### src/rtl/riscv_pkg.sv
// Shared core definitions: data width, architectural register count and
// the hardwired zero register index used by decode, regfile and writeback.
package riscv_pkg;

  localparam int XLEN   = 32;
  localparam int NREGS  = 32;
  localparam int REG_AW = $clog2(NREGS);

  localparam logic [REG_AW-1:0] REG_ZERO = '0;

endpackage

### src/rtl/regfile_sb_bits.sv
// Busy scoreboard: one bit per architectural register with flush > set > clear
// priority, plus the per-read-port busy lookup masked by a same-cycle retire.
module regfile_sb_bits #(
  parameter int NREGS  = 32,
  parameter int NREAD  = 2,
  parameter int AW     = $clog2(NREGS),
  parameter int BYPASS = 1
) (
  input  logic                clk,
  input  logic                rst_n,
  input  logic                stall,
  input  logic                flush,
  input  logic                iss_valid,
  input  logic [AW-1:0]       iss_rd,
  input  logic                rd_write,
  input  logic [AW-1:0]       rd_addr,
  input  logic [NREAD*AW-1:0] rs_addr,
  output logic [NREAD-1:0]    rs_busy
);

  logic [NREGS-1:0] busy_q;
  logic [NREGS-1:0] busy_d;
  logic             set_en_s;
  logic             clr_en_s;

  assign set_en_s = iss_valid & ~stall & (iss_rd != AW'(riscv_pkg::REG_ZERO));
  assign clr_en_s = rd_write & (rd_addr != AW'(riscv_pkg::REG_ZERO));

  // Next-state busy vector; a set on the same register as a clear wins because
  // the newly issued producer is still outstanding.
  always_comb begin
    busy_d    = busy_q;
    busy_d[0] = 1'b0;
    for (int i = 1; i < NREGS; i++) begin
      if (flush) begin
        busy_d[i] = 1'b0;
      end else if (set_en_s && (iss_rd == AW'(i))) begin
        busy_d[i] = 1'b1;
      end else if (clr_en_s && (rd_addr == AW'(i))) begin
        busy_d[i] = 1'b0;
      end else begin
        busy_d[i] = busy_q[i];
      end
    end
  end

  // Busy vector storage, cleared asynchronously.
  always_ff @(posedge clk or negedge rst_n) begin
    if (!rst_n) begin
      busy_q <= '0;
    end else begin
      busy_q <= busy_d;
    end
  end

  // Per-port busy lookup; bit 0 is never set, so register 0 reads not busy.
  always_comb begin
    rs_busy = '0;
    for (int k = 0; k < NREAD; k++) begin
      logic [AW-1:0] addr_s;
      logic          retire_s;
      addr_s   = rs_addr[k*AW +: AW];
      retire_s = (BYPASS != 0) && rd_write && (rd_addr == addr_s);
      rs_busy[k] = busy_q[addr_s] & ~retire_s;
    end
  end

endmodule

### src/rtl/regfile_scoreboard.sv
// Integer register file with NREAD combinational read ports, optional
// write-to-read bypass and a busy scoreboard for in-order hazard detection.
module regfile_scoreboard #(
  parameter int XLEN   = riscv_pkg::XLEN,
  parameter int NREGS  = riscv_pkg::NREGS,
  parameter int NREAD  = 2,
  parameter int BYPASS = 1,
  localparam int AW    = $clog2(NREGS)
) (
  input  logic                  clk,
  input  logic                  rst_n,
  input  logic                  stall,
  input  logic                  flush,
  input  logic [NREAD*AW-1:0]   rs_addr,
  output logic [NREAD*XLEN-1:0] rs_data,
  output logic [NREAD-1:0]      rs_busy,
  input  logic                  iss_valid,
  input  logic [AW-1:0]         iss_rd,
  input  logic                  rd_write,
  input  logic [AW-1:0]         rd_addr,
  input  logic [XLEN-1:0]       rd_data
);

  logic [NREGS-1:0][XLEN-1:0] regs_q;
  logic [NREGS-1:0][XLEN-1:0] regs_d;
  logic                       wr_en_s;

  assign wr_en_s = rd_write & (rd_addr != AW'(riscv_pkg::REG_ZERO));

  // Array next state; entry 0 is never written so it stays zero.
  always_comb begin
    regs_d    = regs_q;
    regs_d[0] = '0;
    for (int i = 1; i < NREGS; i++) begin
      if (wr_en_s && (rd_addr == AW'(i))) begin
        regs_d[i] = rd_data;
      end else begin
        regs_d[i] = regs_q[i];
      end
    end
  end

  // Flop array with async clear so every register has a defined reset value.
  always_ff @(posedge clk or negedge rst_n) begin
    if (!rst_n) begin
      regs_q <= '0;
    end else begin
      regs_q <= regs_d;
    end
  end

  // Read muxes with optional same-cycle forwarding of the writeback value.
  always_comb begin
    rs_data = '0;
    for (int k = 0; k < NREAD; k++) begin
      logic [AW-1:0] addr_s;
      addr_s = rs_addr[k*AW +: AW];
      if (addr_s == AW'(riscv_pkg::REG_ZERO)) begin
        rs_data[k*XLEN +: XLEN] = '0;
      end else if ((BYPASS != 0) && rd_write && (rd_addr == addr_s)) begin
        rs_data[k*XLEN +: XLEN] = rd_data;
      end else begin
        rs_data[k*XLEN +: XLEN] = regs_q[addr_s];
      end
    end
  end

  regfile_sb_bits #(
    .NREGS  (NREGS),
    .NREAD  (NREAD),
    .AW     (AW),
    .BYPASS (BYPASS)
  ) u_sb (
    .clk       (clk),
    .rst_n     (rst_n),
    .stall     (stall),
    .flush     (flush),
    .iss_valid (iss_valid),
    .iss_rd    (iss_rd),
    .rd_write  (rd_write),
    .rd_addr   (rd_addr),
    .rs_addr   (rs_addr),
    .rs_busy   (rs_busy)
  );

endmodule

### config.mk
export PLATFORM = ihp-sg13g2
export DESIGN_NAME = regfile_scoreboard
export DESIGN_NICKNAME = d
export VERILOG_FILES = /design/src/rtl/riscv_pkg.sv /design/src/rtl/regfile_sb_bits.sv /design/src/rtl/regfile_scoreboard.sv
export SDC_FILE = /design/constraint.sdc
export NUM_CORES = 2
export LEC_CHECK = 0
export ABC_AREA = 1
export BUFFER_PORTS_ARGS = -buffer_cell sg13g2_buf_2
export CORE_MARGIN = 17
export CORE_UTILIZATION = 23
export CTS_BUF_LIST = sg13g2_buf_8
export CTS_CLUSTER_SIZE = 5
export DETAILED_ROUTE_END_ITERATION = 7
export GPL_ROUTABILITY_DRIVEN = 0
export GPL_TIMING_DRIVEN = 1
export PLACE_DENSITY = 0.37
export SLEW_MARGIN = 10
export SYNTH_ARGS = -nofsm -noshare
export SYNTH_HDL_FRONTEND = slang
export SYNTH_SLANG_ARGS = --single-unit
export TNS_END_PERCENT = 50
### constraint.sdc
create_clock -name clk -period 1.71 [get_ports clk]
set_input_delay 0.171 -clock clk [delete_from_list [all_inputs] [get_ports clk]]
set_output_delay 0.171 -clock clk [all_outputs]
set_load 0.02 [all_outputs]
==> parameters.txt <==
Parameter                              Value

Synth
  Post-synthesis instance area    0.1143 mm2
  Synth warnings    1
  Flops & latches, synth    roughly 1000
  Post-synthesis net count    7728
  Netlist cell types    31
  Seq/Total Area, Yosys    43.86%
  Number of cells produced by synthesis    7670
  Mean cell area of the mapped netlist    about 15 um2

Clock network
  Number of clock buffers inserted by TritonCTS    around 250
  Clk Tree Root Cell    sg13g2_buf_8
  CTS tree    built
  H-tree level count    5
  Worst-Skew Late Latency    about 0.54 ns
  Max Root-Sink Buffers    4
  Sinks on Clock Net    slightly above 1000
  Clock transition at path regs    ~0.03 ns

Critical path
  Launching element type of the critical path    flop
  Critical path endpoint category    flop
  Terminus of the critical flop-to-flop path    regs_q[511]
  Cell mode on critical path    sg13g2_buf_1
  Critical path peak fanout    2
  Worst reg2reg setup slack    -0.25 ns
  Arrival time of the worst setup path    2.37 ns
  Worst-path cell with the longest stage delay    sg13g2_dfrbpq_1
  Worst setup path category    flop to flop
  Depth of the worst register-to-register path    24
  Launch instance of the worst register-to-register path    regs_q[511]
  Worst path cell trace    buf_1 -> buf_1 -> buf_1 -> buf_1 -> buf_1 -> buf_1 -> buf_1 -> buf_1 -> buf_1 -> buf_1 -> buf_1 -> buf_1 -> buf_1 -> buf_1 -> buf_1 -> buf_1 -> buf_1 -> buf_1 -> buf_1 -> buf_1 -> buf_1 -> buf_1 -> nand2_1 -> o21ai_1
  Largest incremental delay on the critical path    0.19 ns
  Required time of the critical path    2.13 ns

Floorplanning
  Full die area    between 0.5 and 0.6 mm2
  Starting Density    a little under a quarter
  Cell Rows    185
  I/O Pins    ~120
  Tap Cells    0
  Vert. Die Dim    738.8 um
  Core Area    slightly below 0.5 mm2
  Horizontal die dimension    738.8 um

Detailed routing
  Average via count per standard cell    between 6 and 7
  Detailed router's first-iteration violation count    between 3000 and 4000
  Highest metal layer with signal wires    Metal5
  Wire length the detailed router placed on Metal2    199.7 mm
  Routed length on Metal4    12.74 mm
  Drt drc    0
  Metal3 wire len    roughly 200 mm
  Overall routed net length    417.3 mm
  Antenna-violating nets left    0
  Via count    61180
  1st-pass router iterations    5
  Average detailed-routed wire length per instance    ~46 um

Status
  Failing checks    max-fanout violations, negative setup slack
  Outcome    finished, violations left

Timing
  Transition time at the pin with the least slew margin    0.3642 ns
  Final Hold Vio Count    0
  Post-layout min period    1.956 ns
  Max Transition Viols Final    0
  Final setup skew    0 ns
  Headroom to the max-slew limit    85.47%
  Fmax    511.2 MHz
  Setup repair after global routing missed its margin    yes
  Setup ws final    -0.2461 ns
  Final period utilization    114.4%
  Setup-failing EPs final    38
  Number of max-fanout violations in the final report    1

Finish
  Net count, final    slightly above 9000
  Top library cells by usage in the layout, fill and taps aside    sg13g2_nand2_1 (1566), sg13g2_o21ai_1 (1401), sg13g2_dfrbpq_1 (878), sg13g2_buf_1 (838), sg13g2_a21oi_1 (696)
  Combined area of the multi-input logic cells    0.04900 mm2
  Combined flip-flop and latch cell area    0.05038 mm2
  Final design instance area without fill    0.1343 mm2
  P&R area growth vs syn    17.50%
  Share of final-layout standard cells stronger than drive strength 1    24.64%
  Commonest non-fill, non-tap cell in the layout    sg13g2_nand2_1
  Number of fill cells    roughly 34000

Flow run
  Maximum capacitance violations    0

Hold path
  Hold path start    rd_write
  Min-Delay Path Depth    6
  Hold WC Path Type    primary input to flop
  End point of the worst hold path    regs_q[625]

GRT
  First-pass GRT wire length    around 570 mm
  Number of global-route vias before repair    slightly above 60000
  Maximum number of pins on one net before global-route repair    17
  Overall routing resource usage    a little under a tenth
  Remaining Overflow, GRT    0
  Initial antenna violation count    7

Placement
  Placed instance area    0.1230 mm2
  Buffers added on ports    123
  Placement Setup Slack    -0.4767 ns
  HPWL after detailed placement    322.4 mm

Power and ir drop
  Leakage dissipation    approximately 23000 nW
  Maximum VDD drop    roughly 22 mV
  Power per cell area    approximately 530 mW/mm2
[synth_stat cells]
cell | n | area (um2)
sg13g2_nor2b_1 | 76 | 689.5
sg13g2_nor2_1 | 169 | 1227
sg13g2_nor3_2 | 16 | 261.3
sg13g2_nand3_1 | 557 | 5053
sg13g2_buf_2 | 112 | 1016
sg13g2_xor2_1 | 6 | 87.09
sg13g2_inv_8 | 5 | 90.72
sg13g2_nor3_1 | 76 | 689.5
sg13g2_inv_4 | 7 | 76.20
sg13g2_nor4_1 | 3 | 32.66
sg13g2_nand4_1 | 3 | 32.66
sg13g2_buf_1 | 146 | 1060
sg13g2_inv_1 | 403 | 2194
sg13g2_a22oi_1 | 234 | 2539
sg13g2_nand2_1 | 1690 | 12270
sg13g2_a21oi_2 | 35 | 508.0
sg13g2_o21ai_1 | 1401 | 12710
sg13g2_nand3b_1 | 1 | 12.70
sg13g2_nor2_2 | 9 | 97.98
sg13g2_a21o_1 | 26 | 330.2
sg13g2_a21oi_1 | 831 | 7539
sg13g2_dfrbpq_1 | 1023 | 50120
sg13g2_nand2_2 | 239 | 2602
sg13g2_buf_4 | 201 | 2918
sg13g2_buf_8 | 228 | 5378
sg13g2_and2_1 | 2 | 18.14
sg13g2_buf_16 | 86 | 3901
sg13g2_inv_2 | 7 | 50.80
sg13g2_inv_16 | 1 | 34.47
sg13g2_nor4_2 | 2 | 43.55
sg13g2_nand2b_1 | 75 | 680.4
[layer usage]
layer | vias to the layer above | track usage (%)
Metal5 | - | 0.01472
Metal2 | 29900 | 21.02
Metal1 | 29540 | -
Metal4 | 34 | 0.2044
Metal3 | 1709 | 17.20
[timing repair]
item,in CTS,in global routing
setup buffers,64,57
hold buffers,49,1
gates resized for setup,435,285
pin swaps,200,190
setup endpoints to repair,66,66
hold endpoints to repair,210,3
[worst max-delay path: cells and delay by family (launching register included)]
kind | cells | cell delay, ns
buf+inv | 22 | 1.53
compound gates | 1 | 0.04
flops | 1 | 0.19
simple gates | 1 | 0.05
[how the worst max path moves through the flow]
| stage | to | cells past startpoint | slack, ns | from |
|---|---|---|---|---|
| after floorplan | rs_data[60] | 8 | 0.41 | rs_addr[5] |
| after global placement | rs_data[0] | 15 | -0.42 | rs_addr[0] |
| after detailed placement | rs_data[31] | 16 | -0.48 | rs_addr[1] |
| after CTS | rs_data[0] | 10 | -0.29 | regs_q[64] |
| after global routing | rs_data[0] | 10 | -0.40 | regs_q[96] |
| final | regs_q[511] | 24 | -0.25 | regs_q[511] |
[registers in the layout (all words and copies together) (netlist names)]
| name | cells |
|---|---|
| regs_q | 992 |
| u_sb.busy_q | 31 |
[area by class of cell]
class / instances / area share (%)
Sequential cell: 1023 / 37.52
Multi-Input combinational cell: 5451 / 36.50
Inverter: 423 / 2.031
Clock inverter: 1 / 0.005406
Timing Repair Buffer: 1968 / 19.24
Clock buffer: 267 / 4.691
Antenna cell: 1 / 0.004054
[power by group]
part / total [mW] / switching [mW] / internal [mW]
clock: 19.5 / 8.00 / 11.4
combinational: 10.6 / 6.04 / 4.59
sequential: 40.5 / 2.30 / 38.2
[metrics by stage]
step                      power, mW  hold slack (ns)  setup TNS, ns  cells  util (%)
after floorplan               45.80           0.2663              0   7670         -
final                         70.57           0.1445         -1.342   9134     27.26
after detailed placement      50.19           0.2807         -16.27   8713     24.99
after global routing          73.04         0.004918         -18.20   9133     27.26
after global placement        50.10           0.2784         -15.99   8710     24.98
after CTS                     70.06         0.003112         -10.24   9079     26.96
[cells by family (layout without fill, tap and decap cells)]
group                  after synthesis  in the layout  share of synthesized area (%)
other                                0              1                              0
flip-flops                        1023           1023                          43.86
AND/OR/NAND/NOR                   2918           2918                          20.75
AO/OA/AOI/OAI                     2527           2527                          20.68
XOR/XNOR                             6              6                        0.07623
buffers and inverters             1196           2659                          14.63
No activity file was read; power rests on OpenSTA's default activity.
